`src/rtl/alu_issue.sv`:
```
// alu_issue: issue (E) and writeback (W) stages wrapped around an external
// combinational integer ALU for RV32I OP / OP-IMM instructions.
// E holds decoded one-hot controls and operands; W holds the captured result.
// Operands are forwarded from the retiring writeback at capture time (point A)
// and from the W register into the E-stage operand mux (point B).
module alu_issue #(
  parameter int DW = 32,
  parameter int RW = 5
) (
  input  logic          clk_i,
  input  logic          resetn_i,

  input  logic          in_valid_i,
  output logic          in_ready_o,
  input  logic [2:0]    in_funct3_i,
  input  logic          in_funct7b5_i,
  input  logic          in_is_imm_i,
  input  logic [RW-1:0] in_rs1_addr_i,
  input  logic [RW-1:0] in_rs2_addr_i,
  input  logic [DW-1:0] in_rs1_data_i,
  input  logic [DW-1:0] in_rs2_data_i,
  input  logic [DW-1:0] in_imm_i,
  input  logic [RW-1:0] in_rd_i,

  output logic [1:0]    adder_op_o,
  output logic          sub_en_o,
  output logic [2:0]    shift_op_o,
  output logic [5:0]    compare_op_o,
  output logic          xor_en_o,
  output logic          or_en_o,
  output logic          and_en_o,
  output logic [DW-1:0] data0_o,
  output logic [DW-1:0] data1_o,
  output logic [DW-1:0] compare_data0_o,
  output logic [DW-1:0] compare_data1_o,
  input  logic [DW-1:0] alu_result_i,

  output logic          wb_valid_o,
  input  logic          wb_ready_i,
  output logic [RW-1:0] wb_rd_o,
  output logic [DW-1:0] wb_data_o
);

  localparam int SW = $clog2(DW);

  // E stage state
  logic          e_valid;
  logic [RW-1:0] e_src0;
  logic [RW-1:0] e_src1;   // zero for OP-IMM so the immediate is never forwarded over
  logic [RW-1:0] e_rd;
  logic [DW-1:0] e_op0;
  logic [DW-1:0] e_op1;
  logic          e_add;
  logic          e_sub;
  logic [2:0]    e_shift;
  logic [5:0]    e_cmp;
  logic          e_xor;
  logic          e_or;
  logic          e_and;

  // W stage state
  logic          w_valid;
  logic [RW-1:0] w_rd;
  logic [DW-1:0] w_data;

  // handshake / flow
  logic w_free;
  logic e_adv;
  logic in_fire;
  logic wb_fire;

  // decode of the incoming instruction
  logic          dec_add;
  logic          dec_sub;
  logic [2:0]    dec_shift;
  logic [5:0]    dec_cmp;
  logic          dec_xor;
  logic          dec_or;
  logic          dec_and;

  // capture-side operands (after point A)
  logic          fwd_a0;
  logic          fwd_a1;
  logic [DW-1:0] cap_op0;
  logic [DW-1:0] cap_op1;

  // E-side operands (after point B)
  logic          fwd_b0;
  logic          fwd_b1;
  logic [DW-1:0] op0_fwd;
  logic [DW-1:0] op1_fwd;

  // Pipeline flow: E may move whenever W is empty or draining this cycle.
  always_comb begin
    w_free     = !w_valid || wb_ready_i;
    e_adv      = e_valid && w_free;
    in_ready_o = !e_valid || e_adv;
    in_fire    = in_valid_i && in_ready_o;
    wb_fire    = w_valid && wb_ready_i;
  end

  // funct3/funct7 decode into one-hot ALU control enables.
  always_comb begin
    dec_add   = 1'b0;
    dec_sub   = 1'b0;
    dec_shift = 3'b000;
    dec_cmp   = 6'b000000;
    dec_xor   = 1'b0;
    dec_or    = 1'b0;
    dec_and   = 1'b0;
    case (in_funct3_i)
      3'b000: begin
        // only register-register ADD/SUB honour instr[30]; ADDI always adds
        if (!in_is_imm_i && in_funct7b5_i) dec_sub = 1'b1;
        else                               dec_add = 1'b1;
      end
      3'b001:  dec_shift = 3'b001;
      3'b010:  dec_cmp   = 6'b000100;
      3'b011:  dec_cmp   = 6'b010000;
      3'b100:  dec_xor   = 1'b1;
      3'b101:  dec_shift = in_funct7b5_i ? 3'b100 : 3'b010;
      3'b110:  dec_or    = 1'b1;
      3'b111:  dec_and   = 1'b1;
      default: ;
    endcase
  end

  // Point A: a value retiring this very cycle has not reached the regfile read yet.
  always_comb begin
    fwd_a0  = wb_fire && (w_rd == in_rs1_addr_i) && (in_rs1_addr_i != '0);
    fwd_a1  = wb_fire && (w_rd == in_rs2_addr_i) && (in_rs2_addr_i != '0) && !in_is_imm_i;
    cap_op0 = fwd_a0 ? w_data : in_rs1_data_i;
    if (in_is_imm_i) cap_op1 = in_imm_i;
    else             cap_op1 = fwd_a1 ? w_data : in_rs2_data_i;
  end

  // E register: load on accept, empty out (controls cleared) when it advances alone.
  always_ff @(posedge clk_i or negedge resetn_i) begin
    if (!resetn_i) begin
      e_valid <= 1'b0;
      e_src0  <= '0;
      e_src1  <= '0;
      e_rd    <= '0;
      e_op0   <= '0;
      e_op1   <= '0;
      e_add   <= 1'b0;
      e_sub   <= 1'b0;
      e_shift <= 3'b000;
      e_cmp   <= 6'b000000;
      e_xor   <= 1'b0;
      e_or    <= 1'b0;
      e_and   <= 1'b0;
    end else if (in_fire) begin
      e_valid <= 1'b1;
      e_src0  <= in_rs1_addr_i;
      e_src1  <= in_is_imm_i ? '0 : in_rs2_addr_i;
      e_rd    <= in_rd_i;
      e_op0   <= cap_op0;
      e_op1   <= cap_op1;
      e_add   <= dec_add;
      e_sub   <= dec_sub;
      e_shift <= dec_shift;
      e_cmp   <= dec_cmp;
      e_xor   <= dec_xor;
      e_or    <= dec_or;
      e_and   <= dec_and;
    end else if (e_adv) begin
      e_valid <= 1'b0;
      e_add   <= 1'b0;
      e_sub   <= 1'b0;
      e_shift <= 3'b000;
      e_cmp   <= 6'b000000;
      e_xor   <= 1'b0;
      e_or    <= 1'b0;
      e_and   <= 1'b0;
    end
  end

  // Point B: the W result is newer than anything captured into E.
  always_comb begin
    fwd_b0  = w_valid && (w_rd == e_src0) && (e_src0 != '0);
    fwd_b1  = w_valid && (w_rd == e_src1) && (e_src1 != '0);
    op0_fwd = fwd_b0 ? w_data : e_op0;
    op1_fwd = fwd_b1 ? w_data : e_op1;
  end

  // ALU operand drive; shift amount is masked after forwarding.
  always_comb begin
    data0_o = op0_fwd;
    data1_o = op1_fwd;
    if (|e_shift) data1_o[DW-1:SW] = '0;
    compare_data0_o = data0_o;
    compare_data1_o = data1_o;
  end

  // Control outputs straight from the E register (already zero when E is empty).
  always_comb begin
    adder_op_o   = {1'b0, e_add};
    sub_en_o     = e_sub;
    shift_op_o   = e_shift;
    compare_op_o = e_cmp;
    xor_en_o     = e_xor;
    or_en_o      = e_or;
    and_en_o     = e_and;
  end

  // W register: capture the ALU result as E advances; rd=0 always writes back zero.
  always_ff @(posedge clk_i or negedge resetn_i) begin
    if (!resetn_i) begin
      w_valid <= 1'b0;
      w_rd    <= '0;
      w_data  <= '0;
    end else if (e_adv) begin
      w_valid <= 1'b1;
      w_rd    <= e_rd;
      w_data  <= (e_rd == '0) ? '0 : alu_result_i;
    end else if (wb_ready_i) begin
      w_valid <= 1'b0;
    end
  end

  // Writeback interface
  always_comb begin
    wb_valid_o = w_valid;
    wb_rd_o    = w_rd;
    wb_data_o  = w_data;
  end

endmodule
```
`config.mk`:
```
export PLATFORM = ihp-sg13g2
export DESIGN_NAME = alu_issue
export DESIGN_NICKNAME = d
export VERILOG_FILES = /design/src/rtl/alu_issue.sv
export SDC_FILE = /design/constraint.sdc
export NUM_CORES = 1
export LEC_CHECK = 0
export BUFFER_PORTS_ARGS = -buffer_cell sg13g2_buf_2
export CORE_MARGIN = 20
export CORE_UTILIZATION = 35
export CTS_BUF_LIST = sg13g2_buf_8
export CTS_CLUSTER_SIZE = 8
export DETAILED_ROUTE_END_ITERATION = 10
export GPL_TIMING_DRIVEN = 0
export PLACE_DENSITY_LB_ADDON = 0.15
export SLEW_MARGIN = 20
export SYNTH_ARGS = -nofsm -noshare
export SYNTH_HDL_FRONTEND = slang
export SYNTH_SLANG_ARGS = --single-unit
```
`constraint.sdc`:
```
create_clock -name clk_i -period 2 [get_ports clk_i]
set_input_delay 0.4 -clock clk_i [delete_from_list [all_inputs] [get_ports clk_i]]
set_output_delay 0.4 -clock clk_i [all_outputs]
set_load 0.05 [all_outputs]
```
==> impl_metrics.toml, run 1 <==
[timing]
fin_crit_sh_pct = 102
timing.fmax_ghz = 0.490
drv_fanout = 1
hold_violations = 0
setup_ws_ns = -0.0403
finalSetupViolations = 68
slew_viol_final = 0
max-slew-margin-rel_pct = 81.6
fin_skew_ns = 0.00533
period_minus_slack_ns = 2.04
rsz0062_at_grt = "yes"
tightest_slew_ns = 0.461

[critical_path]
r2r-start = "wb_valid_o$_DFFE_PN0P_"
path_class = "reg -> out"
worst_setup_path_start_kind = "flip-flop"
reg2reg_depth = 10
end_kind = "output port"
cp.required_ns = 1.60
r2r-end = "e_op1[10]$_DFFE_PN0P_"
r2r_slack_ns = 0.24
crit_arrival_ns = 1.64
critPathMaxFanout = 8

[route]
antenna_left = 0
routedWlPerCell_um = 37.7
wl_metal4_um = 904
finalWirelength_um = 52300
drcViolationCount = 0
vias = 7896
wl_metal2_um = 27300
drt_iter0_markers = 353
dr.pass1.iters = 4
via_per_inst = 5.69
metal3_length_um = 24100

[clocking]
cts_inserted_buffers = 49
root_buffer = "buf_8"
cts_tree = "done"
clkLatencyLatePin_ns = 0.31
cts_hold_buf = 0
cts_num_sinks = 128
cts.path.max_buffers = 3
htree_levels = 5
clk_pin_slew_ns = 0.02

[floorplan]
tapCellCount = 0
initial_core_util_pct = 36.1
core-area_um2 = 39700
num_rows = 52
die_w_um = 242
die_y_um = 242
die-area_um2 = 58800
io_pins = 334

[placement]
port_buffers = 326
dp_slack_ns = -0.237
hpwlAfterDp_um = 40200
gp_congestion = 0.605

[global_route]
track_usage_pct = 11.3
grt_first_pass_wirelength_um = 71600
grt_pass1_vias = 8379
gr-total-overflow = 0
grt_max_degree = 17
antenna_found_initial = 0

[cells_and_area]
area_delta_synth_final_pct = 57.0
drive_above_1_share_pct = 41.2
diodes = 0
final_nets = 1542

[power]
peakVddDrop_mv = 11.8
p_leak_nw = 1320
power.total_mw = 11.3
powerDensity_nw_per_um2 = 501

[yosys]
yosysUniqueCellTypes = 33
synthCells = 890
yosysWarnings = 1
synth_seq_cells = 128
yosysSeqAreaShare_pct = 43.7
synth_area_um2 = 14300
yosys_most_used_dff = "dfrbpq_1"
postSynthAreaPerCell_um2 = 16.1

[worst_hold_path]
min_from = "in_rd_i[4]"
hold_end = "e_rd[4]$_DFFE_PN0P_"
hold_path_depth = 3
min_path_type = "in -> reg"

[outcome]
outcome = "complete, but fails checks"
violations = "max-fanout violations, negative setup slack"

[flow_run]
max_cap_violations = 0
==> routing by layer <==
layer	part of all wire, %	up-vias	GRT usage [%]
Metal1	-	4013	-
Metal2	52	3766	26.8
Metal3	46	117	18.9
Metal4	1.7	0	0.156
Metal5	0	-	0
==> flip-flops by register name, summed over array words and instances (netlist names), 2 cells and up <==
| signal | count |
|---|---|
| shift_op_o | 3 |
| e_src1 | 5 |
| e_op1 | 32 |
| wb_rd_o | 5 |
| compare_op_o | 2 |
| e_op0 | 32 |
| e_src0 | 5 |
| wb_data_o | 32 |
| e_rd | 5 |
==> Yosys cell counts, types with 5 or more instances <==
cell      number  area [µm²]
nand2_1       49         356
buf_4          5        72.6
buf_1         97         704
nand2b_1       9        81.6
a22oi_1       61         662
mux2_1       105        1910
o21ai_1       45         408
and2_1        29         263
buf_2         13         118
inv_1        128         697
nand3_1       29         263
nand3b_1      33         419
a21oi_1       89         807
buf_16         7         318
dfrbpq_1     128        6270
xor2_1        13         189
buf_8         15         354
==> area by class of cell <==
class / count / area (µm²)
Fill cell: 2115 / 17200
Timing Repair Buffer: 450 / 6610
Sequential cell: 128 / 6280
Multi-Input combinational cell: 496 / 5880
Buffer: 132 / 1860
Clock buffer: 49 / 1160
Inverter: 128 / 697
Tie cell: 5 / 36.3
==> metrics by stage <==
step	cell area (µm²)	util [%]	setup TNS, ns	hold WS (ns)	cells
2_1_floorplan	14400	-	0	0.270	894
3_3_place_gp	17300	43.6	-45.11	0.277	1220
3_5_place_dp	17900	45.1	-15.23	0.281	1298
4_1_cts	20800	52.3	-3.79	0.239	1355
5_1_grt	22500	56.7	-10.69	0.233	1388
6_report	22500	56.7	-1.15	0.260	1388
==> worst max path at each step <==
stage | start | end | slack (ns) | cells past startpoint
global placement | resetn_i | wb_rd_o[3]$_DFFE_PN0P_ | -0.41 | 1
CTS | wb_rd_o[0]$_DFFE_PN0P_ | data1_o[20] | -0.1 | 11
global route | wb_rd_o[3]$_DFFE_PN0P_ | compare_data1_o[22] | -0.14 | 10
floorplan | wb_rd_o[3]$_DFFE_PN0P_ | data1_o[30] | 0.02 | 9
detailed placement | wb_rd_o[3]$_DFFE_PN0P_ | data0_o[30] | -0.24 | 10
finish | wb_rd_o[3]$_DFFE_PN0P_ | data0_o[29] | -0.04 | 10
==> layout by cell type (no fill, tap or decap), types with 33 or more instances in the layout <==
cell        n
o21ai_1    45
buf_8     180
buf_16     37
a22oi_1    61
buf_2     266
a21oi_1    89
nand2_1    49
mux2_1     90
nand3b_1   33
dfrbpq_1  122
inv_1     128
buf_1     119
==> worst max-delay path: stages (launching register included) <==
cell	delay, ns
dfrbpq_2	0.21
xor2_1	0.11
nor3_2	0.12
nand3_1	0.13
nor2_2	0.09
buf_8	0.12
buf_16	0.08
buf_16	0.07
mux2_1	0.20
buf_2	0.11
buf_8	0.09
==> timing repair <==
item,CTS,global route
resized for setup,293,158
setup buffers,13,35
setup endpoints to repair,128,128
pin swaps,7,9
==> cells by family (layout without fill, tap and decap cells) <==
group,count (synthesis),count (layout),share of synthesized area (%)
muxes,108,108,13.7
and+or+nand+nor,174,174,11.8
DFF,128,128,43.7
AOI/OAI and AO/OA,198,198,13.4
buffers and inverters,265,759,15.8
other,1,5,0.0506
xor gates and xnor gates,16,16,1.62
==> power breakdown <==
group | internal (mW) | total, mW | switching (mW)
Sequential | 3.90 | 4.16 | 0.255
Clock | 1.79 | 2.69 | 0.899
Combinational | 2.19 | 4.43 | 2.24
(Power assumes the default switching activity.)
==> run 2: changes to the inputs <==
==> constraint.sdc (replaced) <==
create_clock -name clk_i -period 2.6 [get_ports clk_i]
set_input_delay 0.52 -clock clk_i [delete_from_list [all_inputs] [get_ports clk_i]]
set_output_delay 0.52 -clock clk_i [all_outputs]
set_load 0.05 [all_outputs]
==> run 2 against run 1 <==
Against the previous run:
- the flow finishes with violations (max-fanout violations)
- sequential cell count unchanged
- first-iteration DRC count fell by 7.9%
- critical endpoint is now data1_o[30]
- highest routed layer unchanged
- total power fell by 32%
==> impl_metrics.toml, run 2 (synthesis gave the netlist of run 1 again) <==
[global_route]
grt_first_pass_wirelength_um = 69100
track_usage_pct = 10.9
grt_pass1_vias = 8184
antenna_found_initial = 0
grt_max_degree = 17
gr-total-overflow = 0

[critical_path]
path_buf_inv = 7
worst_setup_path_start_kind = "flip-flop"
critPathMaxFanout = 8
critPathSlowestCell = "and4_1"
path_class = "reg -> out"
cp_cell_sequence = "buf_8, buf_1, or2_1, o21ai_1, and4_1, buf_8, buf_16, buf_4, mux2_1, and2_1, buf_1, buf_2"
max_stage_delay_ns = 0.19
r2r_slack_ns = 0.88
r2r-start = "wb_valid_o$_DFFE_PN0P_"
path_delay_family = "buffers and inverters"
end_kind = "output port"
crit_arrival_ns = 1.91
crit_start = "wb_rd_o[0]$_DFFE_PN0P_"
cp.required_ns = 2.08

[placement]
gp_congestion = 0.605
postPlaceCellArea_um2 = 17900
dp.cells = 1298
dp_slack_ns = 0.243
port_buffers = 326
hpwlAfterDp_um = 40200

[cells_and_area]
drive_above_1_share_pct = 32.2
final_area_um2 = 19100
final_common_cell = "buf_2"
mostFrequentLayoutCells = "buf_2, buf_1, inv_1, dfrbpq_1, mux2_1"
fillCellCount = 2448
diodes = 0
final_core_util_pct = 48.1
fin_cells = 1349
area_delta_synth_final_pct = 33.2
final_nets = 1503

[clocking]
htree_levels = 5
cts_tree = "done"
clk_pin_slew_ns = 0.02
cts.path.max_buffers = 3
root_buffer = "buf_8"
cts_num_sinks = 128
clkLatencyLatePin_ns = 0.31
cts_inserted_buffers = 49

[route]
antenna_left = 0
drt_iter0_markers = 325
via_per_inst = 5.64
drcViolationCount = 0
dr.pass1.iters = 4
vias = 7607
finalWirelength_um = 48800
routedWlPerCell_um = 36.1

[power]
peakVddDrop_mv = 10.8
p_leak_nw = 1410
powerDensity_nw_per_um2 = 399
power.total_mw = 7.63

[timing]
timing.hold.ws_ns = 0.291
fin_skew_ns = 0.00602
setup_ws_ns = 0.166
max-slew-margin-rel_pct = 80.6
drv_fanout = 1
finalSetupViolations = 0
timing.fmax_ghz = 0.411
fin_crit_sh_pct = 93.6
hold_violations = 0
slew_viol_final = 0
timing.setup.tns_ns = 0
tightest_slew_ns = 0.487
period_minus_slack_ns = 2.43
rsz0062_at_grt = "no"

[floorplan]
die-area_um2 = 58800
initial_core_util_pct = 36.1
core-area_um2 = 39700
io_pins = 334
num_rows = 52
tapCellCount = 0
die_w_um = 242
die_y_um = 242

[outcome]
outcome = "complete, but fails checks"
violations = "max-fanout violations"

[worst_hold_path]
min_path_type = "reg -> reg"
min_from = "e_src1[4]$_DFFE_PN0P_"

[flow_run]
max_cap_violations = 0
## run 2: cell count changes in the layout (fill, tap and decap cells not counted), sizes merged
cell / delta
buf: -39
## run 2: power breakdown
| group | internal, mW | total [mW] | switching [mW] |
|---|---|---|---|
| registers | 3.00 | 3.19 | 0.188 |
| logic | 0.838 | 2.37 | 1.54 |
| clock network | 1.38 | 2.07 | 0.693 |
## run 2: area by class of cell
class | count | area (µm²) | share of cell area (%)
Sequential cell | 128 | 6270 | 32.8
Tie cell | 5 | 36.3 | 0.190
Buffer | 137 | 1570 | 8.19
Clock buffer | 49 | 1160 | 6.05
Inverter | 128 | 697 | 3.65
Timing Repair Buffer | 406 | 3580 | 18.8
Multi-Input combinational cell | 496 | 5800 | 30.4
## run 2: repair_timing
item | in CTS | in global routing
pin swaps | 1 | 0
setup endpoints to repair | 67 | 29
setup buffers | 2 | 0
resized for setup | 3 | 7
hold buffers | 0 | 0
## run 2: routing by layer
| metal | up-vias | wire length (µm) | global-route usage (%) | share of wire [%] |
|---|---|---|---|---|
| Metal5 | - | 0 | 0 | 0 |
| Metal4 | 0 | 764 | 0.0669 | 1.6 |
| Metal3 | 99 | 23600 | 18.6 | 48 |
| Metal2 | 3565 | 24400 | 25.4 | 50 |
| Metal1 | 3943 | - | - | - |
## run 2: final timing paths
kind | cells past startpoint | endpoint
max reg2reg | 10 | e_op1[10]$_DFFE_PN0P_
min in group asynchronous | 3 | wb_data_o[17]$_DFFE_PN0P_
max in group asynchronous | 6 | shift_op_o[2]$_DFFE_PN0P_
min | 2 | e_src1[4]$_DFFE_PN0P_
min reg2reg | 2 | e_src1[4]$_DFFE_PN0P_
max | 12 | data1_o[30]
## run 2: worst min-delay path, cell delays in order (launching register included)
cell and delay (ns):
dfrbpq_1 0.18, nand2_1 0.04, o21ai_1 0.04
